--- src/rtl/imem_loader.sv ---
// imem_loader: assembles a big-endian byte stream into 32-bit instruction
// words and writes them to consecutive instruction-memory addresses from 0,
// stalling the CPU until a halt-opcode word or the last address is written.
module imem_loader #(
   parameter int          DEPTH       = 128,
   parameter int          ADDR_W      = 7,
   parameter logic [5:0]  HALT_OPCODE = 6'b111111
) (
   input  logic              clk,
   input  logic              reset,
   input  logic              start,
   input  logic [7:0]        byteIn,
   input  logic              byteValid,
   output logic              byteReady,
   output logic              wrEn,
   output logic [ADDR_W-1:0] wrAdrx,
   output logic [31:0]       wrData,
   output logic              cpuHold,
   output logic              done,
   output logic [ADDR_W:0]   wordCount
);

   typedef enum logic [1:0] {S_IDLE, S_LOAD, S_WRITE, S_DONE} state_t;

   state_t              state_q, state_d;
   logic [ADDR_W-1:0]   addr_q, addr_d;        // address of the word being assembled
   logic [1:0]          idx_q, idx_d;          // bytes already taken for this word
   logic [23:0]         word_q, word_d;        // first three bytes, MSB first
   logic [ADDR_W-1:0]   wrAdrx_q, wrAdrx_d;
   logic [31:0]         wrData_q, wrData_d;
   logic [ADDR_W:0]     wordCount_q, wordCount_d;

   // Outputs that depend only on the phase come straight from the state register.
   assign byteReady = (state_q == S_LOAD);
   assign wrEn      = (state_q == S_WRITE);
   assign cpuHold   = (state_q == S_LOAD) || (state_q == S_WRITE);
   assign done      = (state_q == S_DONE);
   assign wrAdrx    = wrAdrx_q;
   assign wrData    = wrData_q;
   assign wordCount = wordCount_q;

   // Next-state logic: byte capture, word hand-off to the write phase, end detection.
   always_comb begin
      state_d     = state_q;
      addr_d      = addr_q;
      idx_d       = idx_q;
      word_d      = word_q;
      wrAdrx_d    = wrAdrx_q;
      wrData_d    = wrData_q;
      wordCount_d = wordCount_q;
      case (state_q)
         S_IDLE, S_DONE: begin
            if (start) begin
               state_d     = S_LOAD;
               addr_d      = '0;
               idx_d       = 2'd0;
               wordCount_d = '0;
            end
         end
         S_LOAD: begin
            if (byteValid) begin
               word_d = {word_q[15:0], byteIn};
               idx_d  = idx_q + 2'd1;
               if (idx_q == 2'd3) begin
                  // Write port registers are loaded here so they are valid in the WRITE cycle.
                  wrData_d = {word_q, byteIn};
                  wrAdrx_d = addr_q;
                  idx_d    = 2'd0;
                  state_d  = S_WRITE;
               end
            end
         end
         S_WRITE: begin
            wordCount_d = wordCount_q + {{ADDR_W{1'b0}}, 1'b1};
            // The halt word is written too; the last address stops the load without wrapping.
            if ((wrData_q[31:26] == HALT_OPCODE) || (addr_q == ADDR_W'(DEPTH - 1))) begin
               state_d = S_DONE;
            end else begin
               addr_d  = addr_q + {{(ADDR_W-1){1'b0}}, 1'b1};
               state_d = S_LOAD;
            end
         end
         default: state_d = S_IDLE;
      endcase
   end

   // State register with synchronous reset; a partial word is simply dropped.
   always_ff @(posedge clk) begin
      if (reset) begin
         state_q     <= S_IDLE;
         addr_q      <= '0;
         idx_q       <= 2'd0;
         word_q      <= '0;
         wrAdrx_q    <= '0;
         wrData_q    <= '0;
         wordCount_q <= '0;
      end else begin
         state_q     <= state_d;
         addr_q      <= addr_d;
         idx_q       <= idx_d;
         word_q      <= word_d;
         wrAdrx_q    <= wrAdrx_d;
         wrData_q    <= wrData_d;
         wordCount_q <= wordCount_d;
      end
   end

endmodule

--- config.mk ---
export PLATFORM = asap7
export DESIGN_NAME = imem_loader
export DESIGN_NICKNAME = d
export VERILOG_FILES = /design/src/rtl/imem_loader.sv
export SDC_FILE = /design/constraint.sdc
export NUM_CORES = 1
export LEC_CHECK = 0
export ABC_CLOCK_PERIOD_IN_PS = 300
export BUFFER_PORTS_ARGS = -buffer_cell BUFx2_ASAP7_75t_R
export CAP_MARGIN = 20
export CORE_ASPECT_RATIO = 2
export CORE_MARGIN = 1
export CORE_UTILIZATION = 35
export CORNER = TC
export CTS_CLUSTER_SIZE = 28
export DETAILED_ROUTE_END_ITERATION = 12
export GPL_TIMING_DRIVEN = 0
export HOLD_SLACK_MARGIN = 10.0
export RECOVER_POWER = 25
export SYNTH_ARGS = -nofsm -noshare
export SYNTH_HDL_FRONTEND = slang
export SYNTH_SLANG_ARGS = --single-unit
--- constraint.sdc ---
# times in ps, capacitances in fF
create_clock -name clk -period 300 [get_ports clk]
set_input_delay 60 -clock clk [delete_from_list [all_inputs] [get_ports clk]]
set_output_delay 60 -clock clk [all_outputs]
set_load 0.5 [all_outputs]
==> results of run 1 <==
state kept, by name, summed over array words and instances, names as in the netlist:
name	cells
state_q	2
wrData	32
wordCount	8
idx_q	2
addr_q	7
wrAdrx	7
word_q	24
worst max-delay path: cells and delay by family, from the launching register on:
family | cells | cell delay (ps)
buffers and inverters | 4 | 88
DFF | 1 | 53
and+or+nand+nor | 1 | 16
stage by stage:
stage                     power [mW]  util [%]
after floorplan                0.404         -
after global routing           0.698      42.9
after CTS                      0.685      42.9
after detailed placement       0.418      41.1
final                          0.683      42.9
after global placement         0.417      41.1
power by group through the flow:
stage               logic (mW)  clock network [mW]  registers, mW
floorplan               0.0512                   0          0.353
global placement        0.0639                   0          0.353
detailed placement      0.0643                   0          0.353
CTS                     0.0652               0.281          0.339
global route            0.0683               0.290          0.340
finish                  0.0647               0.279          0.339
worst max path at each step:
| stage | from | end | depth (start not counted) |
|---|---|---|---|
| 2_1_floorplan | addr_q[0] | addr_q[4] | 5 |
| 3_3_place_gp | addr_q[0] | addr_q[5] | 5 |
| 3_5_place_dp | addr_q[0] | addr_q[5] | 5 |
| 4_1_cts | state_q[1] | wrEn | 5 |
| 5_1_grt | state_q[1] | wrEn | 5 |
| 6_report | state_q[1] | wrEn | 5 |
layout make-up:
| cell class | count | area [um2] |
|---|---|---|
| timing repair buffer | 62 | 4.53 |
| tap | 126 | 3.67 |
| inverter | 89 | 3.95 |
| sequential | 82 | 23.9 |
| buffer | 28 | 2.17 |
| fill | 805 | 82.8 |
| clock buffer | 16 | 2.55 |
| multi-input combinational | 212 | 21.5 |
cell families after synthesis:
group	share of synthesized area, %
flip-flops	46.5
XOR/XNOR	0.312
AND/OR/NAND/NOR	12.4
buffers and inverters	11.9
AO/OA/AOI/OAI	29.0
layer usage:
metal	routed length (um)	share of wire, %
M3	606	56
M7	0	0
M4	70	6.5
M2	373	35
M6	0	0
M5	29	2.7
cell usage after synthesis, drive strengths merged:
master	n	area, um2
AND3	3	0.262
AO21	49	4.30
AO221	1	0.146
AOI21	7	0.816
BUF	28	2.17
DFFHQN	82	23.9
INV	89	3.94
NAND2	25	2.19
NOR2	9	0.787
OA21	10	1.02
OA211	65	7.58
OAI21	9	1.05
OR2	9	0.787
OR3	13	1.15
OR4	7	0.714
OR5	4	0.481
XNOR2	1	0.160
timing repair:
item,4_1_cts,5_1_grt
pin swaps,1,0
setup endpoints to repair,1,1
setup buffers,1,0
gates resized for setup,1,1
hold buffers,0,0
gates cloned,0,0
==> impl_metrics.ini, run 1 <==
[status]
status = completed

[worst_hold_path]
hp-class = in2reg
whs_path_depth = 2
min_to = wrData[7]
worstHoldStart = byteIn[7]

[timing]
post-route-min-period_ps = 283
min_period_over_period_pct = 94.5
hold_slack_ps = 26.9
fin_tns_setup_ps = 0
rsz0062_at_grt = no
setup_viol = 0
fmax_mhz = 3530
setup_ws_ps = 16.6
report.final.hold_viol_count = 0
slew_headroom_pct = 79.9
maxSlewViolCount = 0
worst_slew_pin_slew_ps = 64.4
skew_ps = 4.33

[worst_setup_path]
endpoint_kind = output pin
r2r_start = addr_q[0]
required_ps = 240
cp.arrival_ps = 223
reg2reg_to = addr_q[4]
r2r_cells = 5
crit_type = reg2out
critical_path.most_common_cell = INVx2
ff2ff_setup_slack_ps = 26
slowest_stage = DFFHQNx1
crit_path_max_incr_delay_ps = 53
worstPathCellList = BUFx3 -> INVx2 -> NAND2x2 -> INVx2 -> BUFx2
cp_max_fo = 8
startpoint_type = register

[logic_synthesis]
synth.ff_latch_count = 82
synth_area_um2 = 51.5
ys_warn_count = 1
avgSynthCellArea_um2 = 0.125
synthCells = 411
synth_nets = 423
ys_types = 24
ys_seq_area_share_pct = 46.5

[routing]
routedWlPerCell_um = 1.76
ant_nets = 0
viasPerCell = 6.00
vias = 3690
drc = 0
totalWireLength_um = 1080
drt-initial-drc-count = 73
first_pass_iters = 4

[clocking]
clk_latency_ps = 65
htree_levels = 3
clock-sinks = 82
cts.clk_slew.worst_paths_ps = 26
cts_buffers = 9
cts_max_path_buffers = 2
cts_tree = built
cts_root_buf = BUFx4

[global_route]
grt.overflow.total = 0
m2_usage_pct = 12.2
grt_max_degree = 14
busiest_layer = M3
track_usage_pct = 6.65
grt_pass1_vias = 3543
m4_usage_pct = 2.42
gr-usage-m3_pct = 15.3
grt_pass1_wl_um = 1700

[power_and_ir_drop]
p_seq_share_pct = 49.6
p_clk_share_pct = 40.9
p_switching_mw = 0.156
p_leak_nw = 60.9
power.density_mw_per_mm2 = 11000
intPower_mw = 0.528
ir_worst_vdd_mv = 3.08
switching_share_pct = 22.8
power_frac_comb_pct = 9.5

[placed_design]
gp_congestion = 0.551
placed_area_um2 = 59.6
pre_cts_ws_ps = 26.1
detailed_place_hpwl_um = 842
post-place-cells = 598
port_buffers = 61

[layout]
n_antenna_cell = 0
final_net_count = 496
stdcell_area_um2 = 62.3
mostFrequentLayoutCells = INVx1, BUFx2, DFFHQNx1, OA211x2, AO21x1
final_cells = 615
drive_gt1_share_pct = 40.5
syn2layout_area_growth_pct = 21.0
mostFrequentLayoutCell = INVx1

[floorplan]
rows = 63
ios = 63
start_util_pct = 35.5
die-area_um2 = 202
die_x_um = 10.6
die_h_um = 19.1
core-area_um2 = 145

[flow_run]
drv_cap = 0
No activity file was read; power rests on OpenSTA's default activity.
==> inputs of run 2 (changes only) <==
Settings changed: CORE_MARGIN 1 to 1.5.
==> run 2 against run 1 <==
  * Global-route usage fell by 0.75 points
  * Register-to-register slack barely moved
  * Wire length rose by 3.1%
  * Critical path type unchanged
  * Worst setup slack got worse by 0.43 ps
  * Final area fell by 0.73%
  * Clock power fell by 14%
==> impl_metrics.ini, run 2 (synthesis gave the netlist of run 1 again) <==
[status]
status = completed

[power_and_ir_drop]
ir_worst_vdd_mv = 2.90
p_leak_nw = 60.2
power.density_mw_per_mm2 = 10400
total_power_mw = 0.645

[worst_setup_path]
endpoint_kind = output pin
worstPathCellList = BUFx3 -> INVx2 -> NAND2x2 -> INVx2 -> BUFx2
critical_path.most_common_cell = INVx2
cp.arrival_ps = 224
crit_type = reg2out
slowest_stage = DFFHQNx1
crit_family = buffers and inverters
r2r_cells = 5
cp_max_fo = 8
crit_buf_inv = 4
crit_path_max_incr_delay_ps = 53
ff2ff_setup_slack_ps = 27
required_ps = 240
startpoint_type = register
worst-path-stages = 5

[timing]
report.final.hold_viol_count = 0
slew_headroom_pct = 80.3
fmax_mhz = 3520
post-route-min-period_ps = 284
setup_viol = 0
fin_tns_setup_ps = 0
rsz0062_at_grt = no
maxSlewViolCount = 0
worst_slew_pin_slew_ps = 63.2
skew_ps = 4.48
min_period_over_period_pct = 94.6

[placed_design]
post-place-cells = 598
gp_congestion = 0.540
placed_area_um2 = 59.6
port_buffers = 61
detailed_place_hpwl_um = 875

[layout]
mostFrequentLayoutCells = INVx1, BUFx2, DFFHQNx1, OA211x2, AO21x1
regArea_um2 = 23.9
n_antenna_cell = 0
final_util_pct = 42.6
fill_cells = 762
stdcell_area_um2 = 61.8
drive_gt1_share_pct = 40.5
final_net_count = 496
mostFrequentLayoutCell = INVx1
largest_reg_flops = 32
final_cells = 615
syn2layout_area_growth_pct = 20.2
multi_input_area_um2 = 21.5

[floorplan]
rows = 63
ios = 63
die_h_um = 20.1
die_x_um = 11.6
die-area_um2 = 233
start_util_pct = 35.5
core-area_um2 = 145

[routing]
route.m3.wl_um = 613
routedWlPerCell_um = 1.81
drt-initial-drc-count = 99
wl_m2_um = 389
viasPerCell = 6.06
vias = 3724
totalWireLength_um = 1110
wl_m4_um = 75
drc = 0
ant_nets = 0
first_pass_iters = 4

[worst_hold_path]
hp-class = in2reg
whs_path_depth = 2

[clocking]
ctsHoldBuffers = 0
cts_max_path_buffers = 2
cts_tree = built
cts.clk_slew.worst_paths_ps = 27
clk_latency_ps = 65
cts_root_buf = BUFx4
htree_levels = 3
clock-sinks = 82
cts_buffers = 9

[global_route]
grt_pass1_wl_um = 1780
track_usage_pct = 5.90
grt_pass1_vias = 3535
grt.overflow.total = 0
grt_max_degree = 14

[flow_run]
drv_cap = 0
## run 2: worst reg2reg max path: cells and delay by family, from the launching register on
| family | cells | stage delay (ps) |
|---|---|---|
| simple gates | 2 | 111 |
| compound gates | 3 | 77 |
| flops | 1 | 73 |
## run 2: final timing paths
check                           startpoint        end
worst min register to register   addr_q[2]  addr_q[2]
worst max-delay path            state_q[1]       wrEn
worst max register to register   addr_q[0]  addr_q[2]
worst min-delay path             byteIn[2]  wrData[2]
## run 2: routing by layer
metal,vias up,GRT usage [%],part of all wire [%]
M1,1515,-,-
M3,172,13.5,55
M5,0,1.90,3.1
M7,-,0,0
M4,41,2.16,6.7
M6,0,0,0
M2,1996,10.9,35
## run 2: timing repair
item / 4_1_cts / 5_1_grt
setup buffers: 1 / 0
pin swaps: 1 / 0
resized for setup: 1 / 1
setup endpoints to repair: 1 / 1
## run 2: power breakdown
part	internal [mW]	switching, mW	leakage, nW
Sequential	0.334	0.00540	18.1
Combinational	0.0278	0.0370	39.3
Clock	0.127	0.114	2.76
## run 2: final cells by class
cell class              count  area share, %
clock inverters             2          0.236
inverters                  89           6.39
flip-flops and latches     82           38.7
multi-input cells         212           34.8
repair buffers             62           7.33
plain buffers              28           3.51
well taps                 126           5.94
clock buffers              14           3.16
## run 2: through the flow
step | worst slack, ps | hold slack [ps]
final | 16.1 | 26.4
after global routing | 5.58 | 22.8
after CTS | 1.93 | 24.9
after detailed placement | 25.4 | 56.1
after global placement | 26.1 | 54.6
after floorplan | 40.3 | 52.6
==> inputs of run 3 (changes only) <==
Settings changed: CORE_MARGIN 1.5 to 1.2, SLEW_MARGIN set to 0.
==> run 3 against run 2 <==
  * Worst setup slack worse by 1.7 ps
  * Via count up 1.4%
  * Largest cell class unchanged
  * Combinational power is 0.8% higher
  * Flip-flop and latch count did not move
  * Non-clock buffer count unchanged
  * Final area is essentially flat
==> impl_metrics.ini, run 3 (synthesis gave the netlist of run 1 again) <==
[status]
status = completed

[worst_setup_path]
startpoint_type = register
slowest_stage = DFFHQNx1
crit_buf_inv = 4
worstPathCellList = BUFx3 -> INVx3 -> NAND2x2 -> INVx3 -> BUFx2
crit_path_max_incr_delay_ps = 53
crit_type = reg2out
crit_family = buffers and inverters
critical_path.most_common_cell = INVx3
endpoint_kind = output pin
cp_max_fo = 8
ff2ff_setup_slack_ps = 27
cp.arrival_ps = 226
required_ps = 240

[routing]
drt-initial-drc-count = 128
ant_nets = 0
drc = 0
viasPerCell = 6.15
totalWireLength_um = 1100
first_pass_iters = 2
vias = 3777
routedWlPerCell_um = 1.79

[global_route]
grt.overflow.total = 0
grt_pass1_wl_um = 1740
grt_max_degree = 14
track_usage_pct = 6.29
grt_pass1_vias = 3582

[floorplan]
die_x_um = 11.0
core-area_um2 = 143
die_h_um = 19.5
ios = 63
die-area_um2 = 215
rows = 62
start_util_pct = 36.0

[power_and_ir_drop]
switching_share_pct = 24.5
p_leak_nw = 60.1
p_seq_share_pct = 53.5
power.density_mw_per_mm2 = 10300
ir_worst_vdd_mv = 3.79
power_frac_comb_pct = 10.3
p_switching_mw = 0.155
p_clk_share_pct = 36.2
intPower_mw = 0.479

[placed_design]
port_buffers = 61
post-place-cells = 596
gp_congestion = 0.555
detailed_place_hpwl_um = 861

[timing]
skew_ps = 4.28
setup_viol = 0
hold_slack_ps = 27.4
slew_headroom_pct = 79.3
fin_tns_setup_ps = 0
fmax_mhz = 3500
post-route-min-period_ps = 286
rsz0062_at_grt = no
maxSlewViolCount = 0
report.final.hold_viol_count = 0
worst_slew_pin_slew_ps = 66.2
min_period_over_period_pct = 95.2

[clocking]
ctsHoldBuffers = 0
cts.clk_slew.worst_paths_ps = 25
cts_root_buf = BUFx4
cts_tree = built
htree_levels = 3
cts_buffers = 9
clock-sinks = 82
clk_latency_ps = 64
cts_max_path_buffers = 2

[layout]
drive_gt1_share_pct = 40.4
largest_reg_flops = 32
n_antenna_cell = 0
syn2layout_area_growth_pct = 20.1
final_cells = 614
mostFrequentLayoutCells = INVx1, BUFx2, DFFHQNx1, OA211x2, AO21x1
final_net_count = 497
fill_cells = 763

[worst_hold_path]
hp-class = in2reg

[flow_run]
drv_cap = 0
## run 3: cell count changes in the layout (fill, tap and decap cells not counted)
cell | before | now
NAND2x1 | 24 | 25
BUFx10 | 2 | 1
BUFx2 | 85 | 86
INVx3 | 3 | 4
INVx2 | 2 | 0
INVx5 | 0 | 1
## run 3: power by group through the flow
stage	Combinational, mW	Clock (mW)	Sequential (mW)
3_5_place_dp	0.0640	0	0.353
6_report	0.0654	0.230	0.339
3_3_place_gp	0.0639	0	0.353
2_1_floorplan	0.0512	0	0.353
5_1_grt	0.0692	0.242	0.340
4_1_cts	0.0653	0.232	0.339
## run 3: what timing repair did
| action | CTS | global route |
|---|---|---|
| setup buffers | 0 | 1 |
| gates cloned | 1 | 0 |
| pin swaps | 1 | 1 |
| endpoints found under the setup margin | 1 | 1 |
| resized for setup | 3 | 1 |
## run 3: path summary, 6_finish.rpt
path                     to  startpoint  cells past startpoint
setup / recovery       wrEn  state_q[1]                      5
hold / removal    wrData[3]   byteIn[3]                      2
setup reg to reg  addr_q[2]   addr_q[0]                      5
hold reg to reg   addr_q[2]   addr_q[2]                      1
## run 3: metal layers
metal	global-route usage, %	up-vias	routed length [um]
M7	0	-	0
M6	0	0	0
M5	1.97	0	38
M4	2.20	41	67
M3	14.6	145	613
M2	11.3	2073	379
M1	-	1518	-
## run 3: through the flow
stage	power [mW]	worst slack, ps	instance area, um2	util, %
after floorplan	0.404	40.3	51.5	-
after global placement	0.417	27.8	59.5	41.7
after detailed placement	0.417	26.1	59.5	41.7
after CTS	0.637	4.47	61.7	43.2
after global routing	0.651	2.48	61.8	43.3
final	0.634	14.4	61.8	43.3
## run 3: area by class of cell
| class | count | area, um2 | area share [%] |
|---|---|---|---|
| Buffer | 28 | 2.17 | 3.51 |
| Clock buffer | 14 | 1.82 | 2.95 |
| Clock inverter | 2 | 0.175 | 0.283 |
| Inverter | 89 | 3.98 | 6.44 |
| Multi-Input combinational cell | 213 | 21.6 | 34.9 |
| Sequential cell | 82 | 23.9 | 38.7 |
| Tap cell | 124 | 3.62 | 5.85 |
| Timing Repair Buffer | 62 | 4.53 | 7.34 |
## run 3: worst register-to-register path, delay by kind of cell, from the launching register on
family / cells / stage delay, ps
flops: 1 / 74
compound gates: 3 / 76
simple gates: 2 / 110
